`config.mk`:
```
export PLATFORM = ihp-sg13g2
export DESIGN_NAME = fetch_queue_flat
export DESIGN_NICKNAME = d
export VERILOG_FILES = /design/src/rtl/fetch_queue_if.sv /design/src/rtl/fetch_queue.sv /design/src/flat_wrapper.sv
export SDC_FILE = /design/constraint.sdc
export NUM_CORES = 1
export LEC_CHECK = 0
export ABC_AREA = 1
export ABC_CLOCK_PERIOD_IN_PS = 3700
export BUFFER_PORTS_ARGS = -buffer_cell sg13g2_buf_2
export CORE_ASPECT_RATIO = 1.5
export CORE_MARGIN = 25
export CORE_UTILIZATION = 35
export CTS_CLUSTER_SIZE = 4
export DETAILED_ROUTE_END_ITERATION = 8
export MAX_ROUTING_LAYER = Metal4
export PLACE_DENSITY_LB_ADDON = 0.2
export SLEW_MARGIN = 20
export SYNTH_ARGS = -nofsm -noshare
export SYNTH_HDL_FRONTEND = slang
export SYNTH_SLANG_ARGS = --single-unit
export TNS_END_PERCENT = 30
```
`constraint.sdc`:
```
create_clock -name clka -period 3.7 [get_ports clka]
set_input_delay 0.185 -clock clka [delete_from_list [all_inputs] [get_ports clka]]
set_output_delay 0.185 -clock clka [all_outputs]
set_load 0.005 [all_outputs]
```
`src/rtl/fetch_queue_if.sv`:
```
// Fetch front-end bundle: redirect input, ROM port and decode handshake.
// master = fetch_queue side, slave = core/ROM side.
interface fetch_queue_if #(
   parameter int ADDR_W = 6
);
   logic              redirect_valid;
   logic [31:0]       redirect_pc;
   logic              rom_en;
   logic [ADDR_W-1:0] rom_addr;
   logic [31:0]       rom_douta;
   logic              inst_valid;
   logic              inst_ready;
   logic [31:0]       inst;
   logic [31:0]       inst_pc;

   modport master (
      input  redirect_valid, redirect_pc, rom_douta, inst_ready,
      output rom_en, rom_addr, inst_valid, inst, inst_pc
   );

   modport slave (
      output redirect_valid, redirect_pc, rom_douta, inst_ready,
      input  rom_en, rom_addr, inst_valid, inst, inst_pc
   );
endinterface

```
`src/rtl/fetch_queue.sv`:
```
// RV32I fetch front end: PC, sync-ROM request and DEPTH-entry prefetch queue.
// Redirect flushes the queue and restarts fetch at the new PC.
module fetch_queue #(
   parameter int          ADDR_W   = 6,
   parameter int          DEPTH    = 4,
   parameter logic [31:0] RESET_PC = 32'h0000_0000
) (
   input  logic          clka,
   input  logic          rst_n,
   fetch_queue_if.master bus
);
   localparam int PW = $clog2(DEPTH);
   localparam int CW = PW + 1;
   localparam logic [CW:0] DEPTH_C = (CW + 1)'(DEPTH);

   typedef struct packed {
      logic [31:0] pc;
      logic [31:0] inst;
   } entry_t;

   entry_t      mem [DEPTH];
   logic [PW-1:0] rd_ptr;
   logic [PW-1:0] wr_ptr;
   logic [CW-1:0] count;
   logic [31:0] fetch_pc;
   logic [31:0] inflight_pc;
   logic        inflight;

   logic        pop;
   logic        push;
   logic        issue;
   logic [CW:0] occ;

   assign bus.inst_valid = (count != '0) & ~bus.redirect_valid;
   assign pop  = bus.inst_valid & bus.inst_ready;
   assign push = inflight & ~bus.redirect_valid;

   // Credit: queued + in flight, after this cycle's pop, must leave room.
   assign occ = {1'b0, count}
              + {{CW{1'b0}}, inflight}
              - {{CW{1'b0}}, pop};
   assign issue = rst_n & ~bus.redirect_valid & (occ < DEPTH_C);

   assign bus.rom_en   = issue;
   assign bus.rom_addr = fetch_pc[ADDR_W+1:2];
   assign bus.inst     = mem[rd_ptr].inst;
   assign bus.inst_pc  = mem[rd_ptr].pc;

   always_ff @(posedge clka or negedge rst_n) begin
      if (!rst_n) begin
         fetch_pc    <= RESET_PC;
         inflight    <= 1'b0;
         inflight_pc <= '0;
         rd_ptr      <= '0;
         wr_ptr      <= '0;
         count       <= '0;
         for (int i = 0; i < DEPTH; i++) begin
            mem[i] <= '0;
         end
      end else if (bus.redirect_valid) begin
         fetch_pc <= {bus.redirect_pc[31:2], 2'b00};
         inflight <= 1'b0;
         rd_ptr   <= '0;
         wr_ptr   <= '0;
         count    <= '0;
      end else begin
         inflight <= issue;
         if (issue) begin
            inflight_pc <= fetch_pc;
            fetch_pc    <= fetch_pc + 32'd4;
         end
         if (push) begin
            mem[wr_ptr] <= '{pc: inflight_pc, inst: bus.rom_douta};
            wr_ptr      <= wr_ptr + 1'b1;
         end
         if (pop) begin
            rd_ptr <= rd_ptr + 1'b1;
         end
         count <= count + CW'(push) - CW'(pop);
      end
   end
endmodule

```
`src/flat_wrapper.sv`:
```
// flat-port wrapper written by rule: the top's interface ports become plain ports
module fetch_queue_flat 
#(
   parameter int          ADDR_W   = 6,
   parameter int          DEPTH    = 4,
   parameter logic [31:0] RESET_PC = 32'h0000_0000
)
  (clka, rst_n, bus_redirect_valid, bus_redirect_pc, bus_rom_douta, bus_inst_ready, bus_rom_en, bus_rom_addr, bus_inst_valid, bus_inst, bus_inst_pc);
  fetch_queue_if #(.ADDR_W(ADDR_W)) bus_i ();
  input  logic clka;
  input  logic rst_n;
  input wire logic [$bits(bus_i.redirect_valid)-1:0] bus_redirect_valid;
  input wire logic [$bits(bus_i.redirect_pc)-1:0] bus_redirect_pc;
  input wire logic [$bits(bus_i.rom_douta)-1:0] bus_rom_douta;
  input wire logic [$bits(bus_i.inst_ready)-1:0] bus_inst_ready;
  output wire logic [$bits(bus_i.rom_en)-1:0] bus_rom_en;
  output wire logic [$bits(bus_i.rom_addr)-1:0] bus_rom_addr;
  output wire logic [$bits(bus_i.inst_valid)-1:0] bus_inst_valid;
  output wire logic [$bits(bus_i.inst)-1:0] bus_inst;
  output wire logic [$bits(bus_i.inst_pc)-1:0] bus_inst_pc;
  assign bus_i.redirect_valid = bus_redirect_valid;
  assign bus_i.redirect_pc = bus_redirect_pc;
  assign bus_i.rom_douta = bus_rom_douta;
  assign bus_i.inst_ready = bus_inst_ready;
  assign bus_rom_en = bus_i.rom_en;
  assign bus_rom_addr = bus_i.rom_addr;
  assign bus_inst_valid = bus_i.inst_valid;
  assign bus_inst = bus_i.inst;
  assign bus_inst_pc = bus_i.inst_pc;
  fetch_queue #(.ADDR_W(ADDR_W), .DEPTH(DEPTH), .RESET_PC(RESET_PC)) u_core (.clka(clka), .rst_n(rst_n), .bus(bus_i));
endmodule
```
Word-level counts from Yosys, hierarchy flattened
Index checks and enable logic that the tools add are counted.
Widths: inputs -> output; s select.
Word-level totals
  register bits after elaboration: 328
  bits in latches: 0
  bits in writable memories: 0
  ROM bits: 0
  output and inout bits: 72
  memories kept: 0
Cells by class
  add/sub/neg operators: 7
  multipliers: 0
  divide/modulo/power cells: 0
  order comparisons: 4
  eq/ne operators: 0
  shift-type cells: 0
  muxes and demuxes: 14
  bitwise logic cells: 8
  reductions and logical operators: 7
Operators with widths (number)
  $bwmux 256: 1
  $mux 64: 3
  $bmux 64 s2: 1
  $demux 64 s2: 1
  $mux 32: 2
  $add 32x3->32 const B: 1
  $mux 2: 4
  $ge 3x3->1 const B: 2
  $not 2->3: 2
  $reduce_bool 2->1: 3
  $and 1x1->1: 5
  $add 2x1->2 const B: 2
  $add 3x1->4: 1
  $lt 4x3->1 const B: 1
  $reduce_and 2->1: 2
  $sub 4x1->4: 1
  $add 3x1->3: 1
  $lt 3x1->1 const B: 1
  $mux 3: 1
  $reduce_bool 3->1: 1
  $sub 3x1->3: 1
  $logic_and 1x1->1: 1
  $mux 1: 1
  $not 1->1: 1

Depth between registers and ports, before layout
Gate-level depths: netlist (run 1).
  depth in word-level cells: 8
  gate-level depth with buffers: 16

Worst setup path after synthesis (run 1)
OpenSTA, ideal clock, no wires.
  path kind: reg-to-reg
  from: register u_core.fetch_pc[3]
  to: register u_core.fetch_pc[30]
  library setup time: 0.119 ns
  data arrival time: 2.226 ns
  data required time: 3.581 ns
  path slack: 1.356 ns
  stages on the path, launching flop included: 17
  period minus slack after synthesis: 2.344 ns
  cells stage by stage: dfrbpq_1 nand2_2 nor3_2 nand4_1 nor3_2 nand4_1 nor3_2 nand4_1 nor3_2 nand3_1 nor3_2 nand3_1 nor3_2 nand2_1 nand2_1 nand3_1 nand2_1
On the way
  longest elaborated chain between the ends: 3
Ends and longest elaborated chain
  start, declared: RTL line fetch_queue.sv:25  | logic [31:0] fetch_pc;
  start signal, assigned: RTL line fetch_queue.sv:61  | fetch_pc <= {bus.redirect_pc[31:2], 2'b00};
  start signal, assigned: RTL line fetch_queue.sv:70  | fetch_pc <= fetch_pc + 32'd4;
  $add 32x3->32: RTL line fetch_queue.sv:70
  $mux 32: RTL line fetch_queue.sv:68  | if (issue) begin
  $mux 32: RTL line fetch_queue.sv:60  | end else if (bus.redirect_valid) begin
No other way between the ends. The select of a mux whose other input is x is not followed.
A chain may end at the register's enable or synchronous reset.

Worst setup path after layout (run 1)
Ends and elaborated chain as after synthesis.

==> impl_metrics.xml, run 1 <==
<?xml version="1.0" encoding="UTF-8"?>
<metrics>
  <group name="outcome">
    <metric name="run_status" unit="">complete, but fails checks</metric>
    <metric name="failed_checks" unit="">max-fanout violations</metric>
  </group>
  <group name="critical_path">
    <metric name="arrival" unit="ps">3170</metric>
    <metric name="timing.critical_path.cells" unit="">nand2_2, nor3_2, nand4_1, nor3_2, nand4_1, nor3_2, nand4_1, nor3_2, nand3_1, nor3_2, nand3_1, nor3_2, nand2_1, nand2_1, nand3_1, nand2_1</metric>
    <metric name="r2r.worst_path.cells" unit="">16</metric>
    <metric name="critPathMostFrequentCell" unit="">nor3_2</metric>
    <metric name="critical_path_required" unit="ps">3900</metric>
    <metric name="critical_path.reg2reg.startpoint" unit="">u_core.fetch_pc[3]$_DFFE_PN0P_</metric>
    <metric name="cp_slowest_stage_delay" unit="ps">290</metric>
    <metric name="critical-path-slowest-cell" unit="">nand4_1</metric>
    <metric name="timing.rr.end" unit="">u_core.fetch_pc[30]$_DFFE_PN0P_</metric>
    <metric name="endpoint_kind" unit="">flip-flop</metric>
    <metric name="crit_path_max_fanout" unit="">5</metric>
    <metric name="reg_to_reg_setup_timing_slack" unit="ps">730</metric>
    <metric name="setup.worst_path.start" unit="">u_core.fetch_pc[3]$_DFFE_PN0P_</metric>
    <metric name="worstSetupEndpoint" unit="">u_core.fetch_pc[30]$_DFFE_PN0P_</metric>
    <metric name="start_kind" unit="">flip-flop</metric>
    <metric name="type_of_the_setup_path_with_the_least_slack" unit="">reg2reg</metric>
  </group>
  <group name="floorplan">
    <metric name="ios" unit="">140</metric>
    <metric name="core_region_area" unit="µm²">72800</metric>
    <metric name="die_x" unit="µm">272</metric>
    <metric name="die_footprint" unit="µm²">104000</metric>
    <metric name="floorplan.rows" unit="">87</metric>
    <metric name="tapCellCount" unit="">0</metric>
    <metric name="die_height" unit="µm">383</metric>
    <metric name="initial_utilization" unit="%">35.5</metric>
  </group>
  <group name="logic_synthesis">
    <metric name="largest_family_of_logic_cells_by_synthesized_area" unit="">compound AO/OA/AOI/OAI gates</metric>
    <metric name="area_share_of_and_or_nand_nor_cells_after_synthesis" unit="%">15.1</metric>
    <metric name="synth_cells" unit="">1580</metric>
    <metric name="synth.mux.area_fraction" unit="%">0</metric>
    <metric name="synth.lib_cells_used.distinct" unit="">22</metric>
    <metric name="seq_area_frac_synth" unit="%">60.0</metric>
    <metric name="synth-xor-area-share" unit="%">0.731</metric>
    <metric name="synthTopCellsByArea" unit="">dfrbpq_1 (60%), nand2_1 (12%), o21ai_1 (10%)</metric>
    <metric name="average_cell_area_after_synthesis" unit="µm²">16.3</metric>
    <metric name="yosys_register_bits" unit="">316</metric>
    <metric name="ys_warn_count" unit="">1</metric>
    <metric name="synth_area_leader_cell" unit="">dfrbpq_1</metric>
    <metric name="synth_area" unit="µm²">25800</metric>
    <metric name="synth.top_cell.area_share" unit="%">60.0</metric>
    <metric name="synth_compound_gate_area_share" unit="%">18.7</metric>
  </group>
  <group name="grt">
    <metric name="grt.overflow.total" unit="">0</metric>
    <metric name="wire_length_of_the_first_global_routing_pass" unit="µm">82600</metric>
    <metric name="pin_count_of_the_biggest_net_entering_global_routing" unit="">17</metric>
    <metric name="grt_antenna_before_repair" unit="">0</metric>
    <metric name="grt_pass1_vias" unit="">12600</metric>
    <metric name="global_route_usage_over_all_layers" unit="%">9.23</metric>
  </group>
  <group name="run">
    <metric name="cap_viol_max_count" unit="">0</metric>
  </group>
  <group name="clocking">
    <metric name="tritoncts" unit="">done</metric>
    <metric name="cts-htree-levels" unit="">4</metric>
    <metric name="worst_setup_hold_path_clk_slew" unit="ps">20</metric>
    <metric name="clock_sinks" unit="">316</metric>
    <metric name="ctsRootBufferMaster" unit="">buf_16</metric>
    <metric name="clkLatencyLatePin" unit="ps">330</metric>
    <metric name="postCtsHoldBufs" unit="">0</metric>
    <metric name="tritoncts.num_buffers" unit="">96</metric>
    <metric name="clk_buf_depth" unit="">3</metric>
    <metric name="cts.repair.resized" unit="">0</metric>
    <metric name="post-cts-setup-buffer-count" unit="">0</metric>
  </group>
  <group name="placed_design">
    <metric name="gpl.final_weighted_congestion" unit="">0.639</metric>
    <metric name="dpl.hpwl" unit="µm">39800</metric>
    <metric name="buffer_ports.inserted" unit="">135</metric>
  </group>
  <group name="hold_path">
    <metric name="holdCritStartpoint" unit="">bus_redirect_pc[3]</metric>
    <metric name="hold_path_class" unit="">in2reg</metric>
  </group>
  <group name="routing">
    <metric name="wl_per_cell" unit="µm">28.0</metric>
    <metric name="detail_route.first_pass.iterations" unit="">4</metric>
    <metric name="wl_metal2" unit="µm">27400</metric>
    <metric name="routed_wirelength" unit="µm">53300</metric>
    <metric name="detailroute.wirelength.metal3" unit="µm">25200</metric>
    <metric name="wl_metal4" unit="µm">666</metric>
    <metric name="route.vias.total" unit="">11900</metric>
    <metric name="final_ant_viol_nets" unit="">0</metric>
    <metric name="drt_iter0_markers" unit="">463</metric>
    <metric name="routed_via_density" unit="">6.25</metric>
    <metric name="drc_errors" unit="">0</metric>
  </group>
  <group name="power_and_ir_drop">
    <metric name="share_seq_of_total_power" unit="%">47.2</metric>
    <metric name="pwr_density_cell" unit="nW/µm²">414</metric>
    <metric name="internal_power_consumption" unit="mW">10.5</metric>
    <metric name="peakVddDrop" unit="V">0.0134</metric>
    <metric name="power_frac_clock" unit="%">38.9</metric>
    <metric name="combinationalPowerShare" unit="%">13.9</metric>
    <metric name="p_sw_share" unit="%">21.2</metric>
    <metric name="leakagePower" unit="nW">2750</metric>
    <metric name="p_sw" unit="mW">2.81</metric>
  </group>
  <group name="timing">
    <metric name="clock-skew-final" unit="ps">15.7</metric>
    <metric name="period_minus_slack" unit="ps">2970</metric>
    <metric name="drv_fanout" unit="">1</metric>
    <metric name="fmax" unit="GHz">0.337</metric>
    <metric name="hold_viol_final" unit="">0</metric>
    <metric name="timing_max_transition_violations_final" unit="">0</metric>
    <metric name="unrepaired_setup_endpoints_after_global_routing" unit="">false</metric>
    <metric name="tightestPinTransition" unit="ps">406</metric>
    <metric name="final-setup-viol-count" unit="">0</metric>
    <metric name="slew-limit-headroom" unit="%">83.8</metric>
    <metric name="period_share" unit="%">80.3</metric>
    <metric name="finalSetupTns" unit="ps">0</metric>
  </group>
  <group name="cells_and_area">
    <metric name="finish.net_count" unit="">1970</metric>
    <metric name="antenna-diode-count" unit="">0</metric>
    <metric name="fillers" unit="">4389</metric>
    <metric name="footprint_of_the_multi_input_gates" unit="µm²">8900</metric>
    <metric name="layout-drive-gt1-share" unit="%">12.7</metric>
    <metric name="flow.area_growth_from_synthesis" unit="%">24.3</metric>
    <metric name="storage_element_area" unit="µm²">15500</metric>
    <metric name="end_of_flow_core_utilization" unit="%">44.1</metric>
  </group>
</metrics>
-- layout make-up --
| class | count | share of cell area [%] |
|---|---|---|
| Sequential cell | 316 | 48.2 |
| Clock buffer | 97 | 13.7 |
| Timing Repair Buffer | 345 | 8.60 |
| Tie cell | 2 | 0.0452 |
| Multi-Input combinational cell | 1042 | 27.7 |
| Inverter | 99 | 1.68 |
-- synth_stat cells --
library cell / number
nor3_2: 6
xnor2_1: 12
nand3_1: 30
nand2b_1: 4
dfrbpq_1: 316
buf_4: 1
nand4_1: 4
nand3b_1: 1
a21oi_1: 138
tielo: 1
inv_1: 98
buf_1: 121
o21ai_1: 290
nor2_1: 22
nand2_1: 441
nand2_2: 1
a22oi_1: 83
nor3_1: 2
inv_2: 1
xor2_1: 1
a21o_1: 3
nor2b_1: 4
-- layer usage --
layer / track usage (%) / part of all wire, %
Metal5: - / 0
Metal3: 11.5 / 47
Metal2: 15.6 / 51
Metal4: 0 / 1.2
-- state kept, by name, indices dropped and copies added, names as in the netlist --
name	cells
u_core.wr_ptr	2
u_core.fetch_pc	30
u_core.inflight_pc	30
u_core.inflight	1
u_core.mem	248
u_core.count	3
u_core.rd_ptr	2
-- cell families after synthesis --
group,Yosys count
simple gates,515
xor+xnor,13
compound gates,514
other cells,1
buf+inv,221
flops,316
-- placed cells by master, fill, tap and decap left out, types with 2 or more instances in the layout --
cell type,netlist,routed
nand4_1,4,4
a21o_1,3,3
nor3_2,6,6
buf_16,0,97
tielo,1,2
inv_1,98,98
buf_2,0,137
a21oi_1,138,138
a22oi_1,83,83
dfrbpq_1,316,316
o21ai_1,290,290
nor3_1,2,2
nand2_1,441,441
nor2b_1,4,4
nand3_1,30,30
nand2b_1,4,4
xnor2_1,12,12
nor2_1,22,22
buf_1,121,207
-- worst min-delay path by stage --
stage / slack (ps) / cells past startpoint / end
2_1_floorplan: 270 / 2 / u_core.inflight_pc[10]$_DFFE_PN0P_
3_3_place_gp: 280 / 2 / u_core.mem[63]$_DFFE_PN0P_
3_5_place_dp: 280 / 2 / u_core.mem[238]$_DFFE_PN0P_
4_1_cts: 20 / 3 / u_core.fetch_pc[7]$_DFFE_PN0P_
5_1_grt: 3 / 3 / u_core.fetch_pc[24]$_DFFE_PN0P_
6_report: 60 / 3 / u_core.fetch_pc[3]$_DFFE_PN0P_
-- metrics by stage --
step	total power [mW]	cell area, µm²	hold slack, ps	setup WS [ps]	cells
after floorplan	7.28	25800	268	1360	1581
after global placement	8.16	27700	277	833	1803
after detailed placement	8.19	27700	281	755	1803
after CTS	13.4	32100	16.2	722	1900
after global routing	13.8	32100	2.82	447	1901
final	13.3	32100	62.9	731	1901
-- worst max-delay path, delay by kind of cell (launching register included) --
family / cells / cell delay, ps
flip-flops: 1 / 220
AND/OR/NAND/NOR: 16 / 2630
-- power by group through the flow --
stage / logic, mW / registers [mW] / clock network (mW)
CTS: 1.90 / 6.28 / 5.21
global route: 2.12 / 6.34 / 5.37
finish: 1.85 / 6.27 / 5.17
global placement: 1.87 / 6.29 / 0
detailed placement: 1.89 / 6.30 / 0
floorplan: 1.08 / 6.20 / 0
Power figures use the tool's default switching activity.
==> run 2, diff against run 1 <==
--- a/config.mk
+++ b/config.mk
@@ -6,7 +6,7 @@
 export NUM_CORES = 1
 export LEC_CHECK = 0
 export ABC_AREA = 1
-export ABC_CLOCK_PERIOD_IN_PS = 3700
+export ABC_CLOCK_PERIOD_IN_PS = 2900
 export BUFFER_PORTS_ARGS = -buffer_cell sg13g2_buf_2
 export CORE_ASPECT_RATIO = 1.5
 export CORE_MARGIN = 25
==> constraint.sdc (replaced) <==
create_clock -name clka -period 2.9 [get_ports clka]
set_input_delay 0.145 -clock clka [delete_from_list [all_inputs] [get_ports clka]]
set_output_delay 0.145 -clock clka [all_outputs]
set_load 0.005 [all_outputs]
==> run 2 against run 1 <==
Net effect: the flow still finishes with violations (max-fanout violations); global-route usage up 0.10 points; sequential power up 28%; wire length up 1.1%; via count down 0.14%; first-iteration DRC count down 4.3%; power up 28%; register-to-register slack worse by 420 ps; clock power up 28%; combinational power up 28%; die area unchanged; setup slack worse by 420 ps; critical path type unchanged; largest power group unchanged; highest routed layer unchanged.
==> impl_metrics.xml, run 2 (synthesized netlist as in run 1, its figures left out) <==
<?xml version="1.0" encoding="UTF-8"?>
<metrics>
  <group name="cells_and_area">
    <metric name="number_of_standard_cells_in_the_final_layout_excluding_fillers" unit="">1925</metric>
    <metric name="fillers" unit="">4382</metric>
    <metric name="final_cell_mix" unit="">nand2_1 (441), dfrbpq_1 (316), o21ai_1 (290), buf_1 (213), buf_2 (139)</metric>
    <metric name="largest-register" unit="">u_core.mem</metric>
    <metric name="flow.area_growth_from_synthesis" unit="%">25.6</metric>
    <metric name="stdcell_area" unit="µm²">32400</metric>
    <metric name="largest_register_ffs" unit="">248</metric>
    <metric name="mostFrequentLayoutCell" unit="">nand2_1</metric>
    <metric name="layout-drive-gt1-share" unit="%">12.7</metric>
    <metric name="regs_by_ff_count" unit="">u_core.mem: 248 flops, u_core.fetch_pc: 30 flops, u_core.inflight_pc: 30 flops</metric>
    <metric name="finish.net_count" unit="">1994</metric>
    <metric name="antenna-diode-count" unit="">0</metric>
  </group>
  <group name="floorplan">
    <metric name="die_height" unit="µm">383</metric>
    <metric name="initial_utilization" unit="%">35.5</metric>
    <metric name="die_x" unit="µm">272</metric>
    <metric name="die_footprint" unit="µm²">104000</metric>
    <metric name="tapCellCount" unit="">0</metric>
    <metric name="ios" unit="">140</metric>
    <metric name="floorplan.rows" unit="">87</metric>
    <metric name="core_region_area" unit="µm²">72800</metric>
  </group>
  <group name="grt">
    <metric name="globalRoutemetal2Util" unit="%">16.2</metric>
    <metric name="global_route_usage_over_all_layers" unit="%">9.33</metric>
    <metric name="grt.overflow.total" unit="">0</metric>
    <metric name="grt.metal4_usage" unit="%">0.0407</metric>
    <metric name="grt.metal3_usage" unit="%">11.3</metric>
    <metric name="wire_length_of_the_first_global_routing_pass" unit="µm">83200</metric>
    <metric name="pin_count_of_the_biggest_net_entering_global_routing" unit="">17</metric>
    <metric name="grt_pass1_vias" unit="">12600</metric>
    <metric name="globalRoute.busiestLayer" unit="">Metal2</metric>
    <metric name="grt_antenna_before_repair" unit="">0</metric>
  </group>
  <group name="routing">
    <metric name="route.vias.total" unit="">11900</metric>
    <metric name="routed_wirelength" unit="µm">53900</metric>
    <metric name="detail_route.first_pass.iterations" unit="">4</metric>
    <metric name="drc_errors" unit="">0</metric>
    <metric name="wl_per_cell" unit="µm">28.0</metric>
    <metric name="drt_iter0_markers" unit="">443</metric>
    <metric name="final_ant_viol_nets" unit="">0</metric>
    <metric name="routed_via_density" unit="">6.16</metric>
    <metric name="detailroute.wirelength.metal3" unit="µm">24900</metric>
    <metric name="wl_metal2" unit="µm">28500</metric>
    <metric name="wl_metal4" unit="µm">497</metric>
  </group>
  <group name="critical_path">
    <metric name="critical_path.reg2reg.startpoint" unit="">u_core.fetch_pc[3]$_DFFE_PN0P_</metric>
    <metric name="timing.rr.end" unit="">u_core.fetch_pc[31]$_DFFE_PN0P_</metric>
    <metric name="endpoint_kind" unit="">flip-flop</metric>
    <metric name="critical_path_required" unit="ps">3090</metric>
    <metric name="worstSetupEndpoint" unit="">u_core.fetch_pc[31]$_DFFE_PN0P_</metric>
    <metric name="type_of_the_setup_path_with_the_least_slack" unit="">reg2reg</metric>
    <metric name="reg_to_reg_setup_timing_slack" unit="ps">310</metric>
    <metric name="arrival" unit="ps">2780</metric>
    <metric name="start_kind" unit="">flip-flop</metric>
    <metric name="r2r.worst_path.cells" unit="">16</metric>
    <metric name="setup.worst_path.start" unit="">u_core.fetch_pc[3]$_DFFE_PN0P_</metric>
    <metric name="crit_path_max_fanout" unit="">5</metric>
  </group>
  <group name="timing">
    <metric name="hold_viol_final" unit="">0</metric>
    <metric name="period_minus_slack" unit="ps">2590</metric>
    <metric name="period_share" unit="%">89.1</metric>
    <metric name="tightestPinTransition" unit="ps">511</metric>
    <metric name="crit_path_setup_slack_layout" unit="ps">315</metric>
    <metric name="timing_max_transition_violations_final" unit="">0</metric>
    <metric name="final-setup-viol-count" unit="">0</metric>
    <metric name="clock-skew-final" unit="ps">9.93</metric>
    <metric name="finalSetupTns" unit="ps">0</metric>
    <metric name="unrepaired_setup_endpoints_after_global_routing" unit="">false</metric>
    <metric name="fmax" unit="GHz">0.387</metric>
    <metric name="drv_fanout" unit="">1</metric>
    <metric name="slew-limit-headroom" unit="%">79.6</metric>
  </group>
  <group name="placed_design">
    <metric name="dpl-instance-area" unit="µm²">27700</metric>
    <metric name="gpl.final_weighted_congestion" unit="">0.633</metric>
    <metric name="dpl.hpwl" unit="µm">40300</metric>
    <metric name="place_inst" unit="">1809</metric>
    <metric name="dp_slack" unit="ps">238</metric>
    <metric name="buffer_ports.inserted" unit="">135</metric>
  </group>
  <group name="power_and_ir_drop">
    <metric name="peakVddDrop" unit="V">0.00819</metric>
    <metric name="leakagePower" unit="nW">2730</metric>
    <metric name="pwr_density_cell" unit="nW/µm²">524</metric>
  </group>
  <group name="clocking">
    <metric name="clock_sinks" unit="">316</metric>
    <metric name="cts-htree-levels" unit="">4</metric>
    <metric name="tritoncts.num_buffers" unit="">96</metric>
    <metric name="cts.repair.resized" unit="">0</metric>
    <metric name="clkLatencyLatePin" unit="ps">320</metric>
    <metric name="worst_setup_hold_path_clk_slew" unit="ps">20</metric>
    <metric name="tritoncts" unit="">done</metric>
    <metric name="ctsRootBufferMaster" unit="">buf_16</metric>
    <metric name="clk_buf_depth" unit="">3</metric>
  </group>
  <group name="outcome">
    <metric name="failed_checks" unit="">max-fanout violations</metric>
    <metric name="run_status" unit="">complete, but fails checks</metric>
  </group>
  <group name="hold_path">
    <metric name="hold_path_class" unit="">in2reg</metric>
    <metric name="holdCritStartpoint" unit="">bus_redirect_pc[16]</metric>
  </group>
  <group name="run">
    <metric name="cap_viol_max_count" unit="">0</metric>
  </group>
</metrics>
-- run 2: power by group --
group | internal, mW | switching [mW]
Sequential | 7.59 | 0.416
Clock | 4.83 | 1.77
Combinational | 0.947 | 1.41
-- run 2: metrics by stage --
stage | hold slack (ps) | power, mW | utilization [%]
final | 46.4 | 17.0 | 44.6
after global routing | 6.06 | 17.7 | 44.6
after CTS | 0.889 | 17.1 | 44.5
after detailed placement | 281 | 10.5 | 38.1
after global placement | 277 | 10.4 | 38.1
after floorplan | 242 | 9.29 | -
-- run 2: per-layer routing --
layer	share of wire [%]	vias to the layer above
Metal5	0	-
Metal4	0.92	0
Metal3	46	103
Metal2	53	5499
Metal1	-	6254
-- run 2: worst min-delay path by stage --
stage	to	depth (start not counted)
finish	u_core.fetch_pc[16]$_DFFE_PN0P_	3
global route	u_core.fetch_pc[26]$_DFFE_PN0P_	3
CTS	u_core.fetch_pc[16]$_DFFE_PN0P_	3
detailed placement	u_core.mem[112]$_DFFE_PN0P_	2
global placement	u_core.mem[251]$_DFFE_PN0P_	2
floorplan	u_core.count[0]$_DFF_PN0_	0
-- run 2: worst max-delay path, stage by stage (launching register included) --
cell and delay (ps):
dfrbpq_1 220, nand2_2 100, nor3_2 160, nand4_1 210
nor3_2 130, nand4_1 120, buf_2 110, nor3_2 110
nand4_1 170, nor3_2 160, nand3_1 220, nor3_2 150
nand3_1 190, nor3_2 150, nand3_1 130, nand2_1 60
nand3_1 60
-- run 2: repair_timing --
item / CTS / global route
setup buffers: 0 / 2
hold buffers: 17 / 0
hold endpoints to repair: 18 / 0
endpoints found under the setup margin: 0 / 3
-- run 2: final cells by class --
| cell class | count | area (µm²) | share of cell area, % |
|---|---|---|---|
| sequential | 316 | 15500 | 47.7 |
| inverter | 99 | 541 | 1.67 |
| clock buffer | 97 | 4400 | 13.6 |
| timing repair buffer | 369 | 3080 | 9.51 |
| tie | 2 | 14.5 | 0.0448 |
| multi-input combinational | 1042 | 8900 | 27.5 |
==> run 3, diff against run 2 <==
--- a/config.mk
+++ b/config.mk
@@ -8,6 +8,8 @@
 export ABC_AREA = 1
 export ABC_CLOCK_PERIOD_IN_PS = 2900
 export BUFFER_PORTS_ARGS = -buffer_cell sg13g2_buf_2
+export CELL_PAD_IN_SITES_DETAIL_PLACEMENT = 1
+export CELL_PAD_IN_SITES_GLOBAL_PLACEMENT = 1
 export CORE_ASPECT_RATIO = 1.5
 export CORE_MARGIN = 25
 export CORE_UTILIZATION = 35
==> run 3 against run 2 <==
Net effect: the flow still finishes with violations (max-fanout violations); critical endpoint is now u_core.fetch_pc[30]$_DFFE_PN0P_; power rose by 0.17%; wire length rose by 6.0%; final cell count rose by 0.10%; hold slack got worse by 4.2 ps; largest cell class unchanged; critical path type unchanged; sequential share of layout area did not move; clock skew fell by 2.3 ps; sequential power barely moved; register-to-register slack got worse by 40 ps; die area did not move; clock power barely moved; first-iteration DRC count fell by 6.3%.
==> impl_metrics.xml, run 3 (synthesized netlist as in run 1, its figures left out) <==
<?xml version="1.0" encoding="UTF-8"?>
<metrics>
  <group name="routing">
    <metric name="detail_route.first_pass.iterations" unit="">7</metric>
    <metric name="final_ant_viol_nets" unit="">0</metric>
    <metric name="route.vias.total" unit="">12000</metric>
    <metric name="drc_errors" unit="">0</metric>
    <metric name="drt_iter0_markers" unit="">415</metric>
    <metric name="wl_per_cell" unit="µm">29.7</metric>
    <metric name="routed_wirelength" unit="µm">57100</metric>
    <metric name="routed_via_density" unit="">6.23</metric>
  </group>
  <group name="timing">
    <metric name="clock-skew-final" unit="ps">7.63</metric>
    <metric name="unrepaired_setup_endpoints_after_global_routing" unit="">false</metric>
    <metric name="crit_path_setup_slack_layout" unit="ps">277</metric>
    <metric name="final-setup-viol-count" unit="">0</metric>
    <metric name="period_share" unit="%">90.4</metric>
    <metric name="drv_fanout" unit="">1</metric>
    <metric name="slew-limit-headroom" unit="%">81.0</metric>
    <metric name="period_minus_slack" unit="ps">2620</metric>
    <metric name="timing_max_transition_violations_final" unit="">0</metric>
    <metric name="hold_viol_final" unit="">0</metric>
    <metric name="finalSetupTns" unit="ps">0</metric>
    <metric name="tightestPinTransition" unit="ps">475</metric>
    <metric name="fmax" unit="GHz">0.381</metric>
  </group>
  <group name="power_and_ir_drop">
    <metric name="p_sw_share" unit="%">21.4</metric>
    <metric name="share_seq_of_total_power" unit="%">47.1</metric>
    <metric name="p_sw" unit="mW">3.63</metric>
    <metric name="leakagePower" unit="nW">2600</metric>
    <metric name="peakVddDrop" unit="V">0.0132</metric>
    <metric name="power_frac_clock" unit="%">38.7</metric>
    <metric name="combinationalPowerShare" unit="%">14.2</metric>
    <metric name="pwr_density_cell" unit="nW/µm²">525</metric>
    <metric name="internal_power_consumption" unit="mW">13.4</metric>
  </group>
  <group name="cells_and_area">
    <metric name="antenna-diode-count" unit="">0</metric>
    <metric name="flow.area_growth_from_synthesis" unit="%">25.6</metric>
    <metric name="number_of_standard_cells_in_the_final_layout_excluding_fillers" unit="">1927</metric>
    <metric name="largest_register_ffs" unit="">248</metric>
    <metric name="layout-drive-gt1-share" unit="%">12.9</metric>
    <metric name="largest-register" unit="">u_core.mem</metric>
    <metric name="final_cell_mix" unit="">nand2_1 (441), dfrbpq_1 (316), o21ai_1 (290), buf_1 (214), buf_2 (142)</metric>
    <metric name="mostFrequentLayoutCell" unit="">nand2_1</metric>
    <metric name="finish.net_count" unit="">1996</metric>
    <metric name="regs_by_ff_count" unit="">u_core.mem: 248 flops, u_core.fetch_pc: 30 flops, u_core.inflight_pc: 30 flops</metric>
  </group>
  <group name="clocking">
    <metric name="tritoncts" unit="">done</metric>
    <metric name="clock_sinks" unit="">316</metric>
    <metric name="clk_buf_depth" unit="">3</metric>
    <metric name="ctsRootBufferMaster" unit="">buf_16</metric>
    <metric name="worst_setup_hold_path_clk_slew" unit="ps">20</metric>
    <metric name="clkLatencyLatePin" unit="ps">320</metric>
    <metric name="tritoncts.num_buffers" unit="">96</metric>
    <metric name="cts-htree-levels" unit="">4</metric>
  </group>
  <group name="grt">
    <metric name="grt.metal3_usage" unit="%">11.9</metric>
    <metric name="globalRoute.busiestLayer" unit="">Metal2</metric>
    <metric name="grt.metal4_usage" unit="%">0</metric>
    <metric name="grt.overflow.total" unit="">0</metric>
    <metric name="grt_pass1_vias" unit="">13100</metric>
    <metric name="wire_length_of_the_first_global_routing_pass" unit="µm">88600</metric>
    <metric name="global_route_usage_over_all_layers" unit="%">9.88</metric>
    <metric name="globalRoutemetal2Util" unit="%">17.2</metric>
    <metric name="pin_count_of_the_biggest_net_entering_global_routing" unit="">17</metric>
    <metric name="grt_antenna_before_repair" unit="">0</metric>
  </group>
  <group name="placed_design">
    <metric name="buffer_ports.inserted" unit="">135</metric>
    <metric name="gpl.final_weighted_congestion" unit="">0.647</metric>
    <metric name="place_inst" unit="">1813</metric>
    <metric name="dp_slack" unit="ps">185</metric>
    <metric name="dpl.hpwl" unit="µm">43100</metric>
  </group>
  <group name="floorplan">
    <metric name="ios" unit="">140</metric>
    <metric name="die_height" unit="µm">383</metric>
    <metric name="die_x" unit="µm">272</metric>
    <metric name="die_footprint" unit="µm²">104000</metric>
    <metric name="initial_utilization" unit="%">35.5</metric>
    <metric name="core_region_area" unit="µm²">72800</metric>
    <metric name="floorplan.rows" unit="">87</metric>
    <metric name="tapCellCount" unit="">0</metric>
  </group>
  <group name="critical_path">
    <metric name="arrival" unit="ps">2820</metric>
    <metric name="critical-path-slowest-cell" unit="">nand4_1</metric>
    <metric name="timing.rr.end" unit="">u_core.fetch_pc[30]$_DFFE_PN0P_</metric>
    <metric name="critical_path.n_buffers_inverters" unit="">2</metric>
    <metric name="timing.critical_path.cells" unit="">nand2_2, nor3_2, nand4_1, nor3_2, nand4_1, buf_2, nor3_2, nand4_1, nor3_2, nand3_1, buf_4, nor3_2, nand3_1, nor3_2, nand2_1, nand2_1, nand3_1, nand2_1</metric>
    <metric name="r2r.worst_path.cells" unit="">18</metric>
    <metric name="type_of_the_setup_path_with_the_least_slack" unit="">reg2reg</metric>
    <metric name="critical_path_required" unit="ps">3100</metric>
    <metric name="start_kind" unit="">flip-flop</metric>
    <metric name="critical_path_cell_count" unit="">18</metric>
    <metric name="cp_slowest_stage_delay" unit="ps">230</metric>
    <metric name="critPathMostFrequentCell" unit="">nor3_2</metric>
    <metric name="reg_to_reg_setup_timing_slack" unit="ps">280</metric>
    <metric name="endpoint_kind" unit="">flip-flop</metric>
    <metric name="crit_path_max_fanout" unit="">5</metric>
    <metric name="critical_path.reg2reg.startpoint" unit="">u_core.fetch_pc[3]$_DFFE_PN0P_</metric>
    <metric name="crit_family" unit="">simple AND/OR/NAND/NOR gates</metric>
  </group>
  <group name="hold_path">
    <metric name="hold_path_end" unit="">u_core.fetch_pc[6]$_DFFE_PN0P_</metric>
    <metric name="hold_path_class" unit="">in2reg</metric>
    <metric name="holdCritStartpoint" unit="">bus_redirect_pc[6]</metric>
    <metric name="holdPathStages" unit="">3</metric>
  </group>
  <group name="outcome">
    <metric name="failed_checks" unit="">max-fanout violations</metric>
    <metric name="run_status" unit="">complete, but fails checks</metric>
  </group>
  <group name="run">
    <metric name="cap_viol_max_count" unit="">0</metric>
  </group>
</metrics>
-- run 3: cell types whose count changed in the layout (fill, tap and decap cells not counted), sizes merged --
cell         delta
buf             +5
dlygate4sd3     -3
-- run 3: how the worst max path moves through the flow --
stage	startpoint	endpoint
after floorplan	u_core.fetch_pc[3]$_DFFE_PN0P_	u_core.fetch_pc[30]$_DFFE_PN0P_
after global placement	u_core.fetch_pc[3]$_DFFE_PN0P_	u_core.fetch_pc[31]$_DFFE_PN0P_
after detailed placement	u_core.fetch_pc[3]$_DFFE_PN0P_	u_core.fetch_pc[31]$_DFFE_PN0P_
after CTS	u_core.fetch_pc[3]$_DFFE_PN0P_	u_core.fetch_pc[30]$_DFFE_PN0P_
after global routing	u_core.fetch_pc[3]$_DFFE_PN0P_	u_core.fetch_pc[30]$_DFFE_PN0P_
final	u_core.fetch_pc[3]$_DFFE_PN0P_	u_core.fetch_pc[30]$_DFFE_PN0P_
-- run 3: layout make-up --
cell class	instances	area [µm²]
tie	2	14.5
clock buffer	97	4400
fill	4844	40300
multi-input combinational	1042	8900
sequential	316	15500
timing repair buffer	371	3080
inverter	99	541
-- run 3: metal layers --
metal / up-vias / wire length (µm)
Metal1: 6266 / -
Metal2: 5655 / 30500
Metal3: 82 / 26200
Metal4: 0 / 455
Metal5: - / 0
-- run 3: tightest hold or removal path, cell delays in order --
cell,delay [ps]
buf_2,60
nand2_1,40
nand3_1,70
-- run 3: power groups by stage --
stage / clock (mW) / combinational [mW] / sequential [mW]
floorplan: 0 / 1.38 / 7.91
global placement: 0 / 2.40 / 8.03
detailed placement: 0 / 2.46 / 8.06
CTS: 6.66 / 2.49 / 8.02
global route: 6.84 / 2.79 / 8.11
finish: 6.59 / 2.41 / 8.01
-- run 3: what timing repair did --
action | in CTS | in global routing
setup buffers | 0 | 3
gates resized for setup | 0 | 0
endpoints found under the setup margin | 0 | 4
endpoints found under the hold margin | 15 | 0
hold buffers | 14 | 0
-- run 3: through the flow --
step,utilization (%),hold slack [ps],power (mW),area [µm²]
3_3_place_gp,38.2,276,10.4,27800
6_report,44.6,42.2,17.0,32400
2_1_floorplan,-,242,9.29,25800
4_1_cts,44.5,0.0331,17.2,32400
3_5_place_dp,38.2,282,10.5,27800
5_1_grt,44.6,2.18,17.7,32400
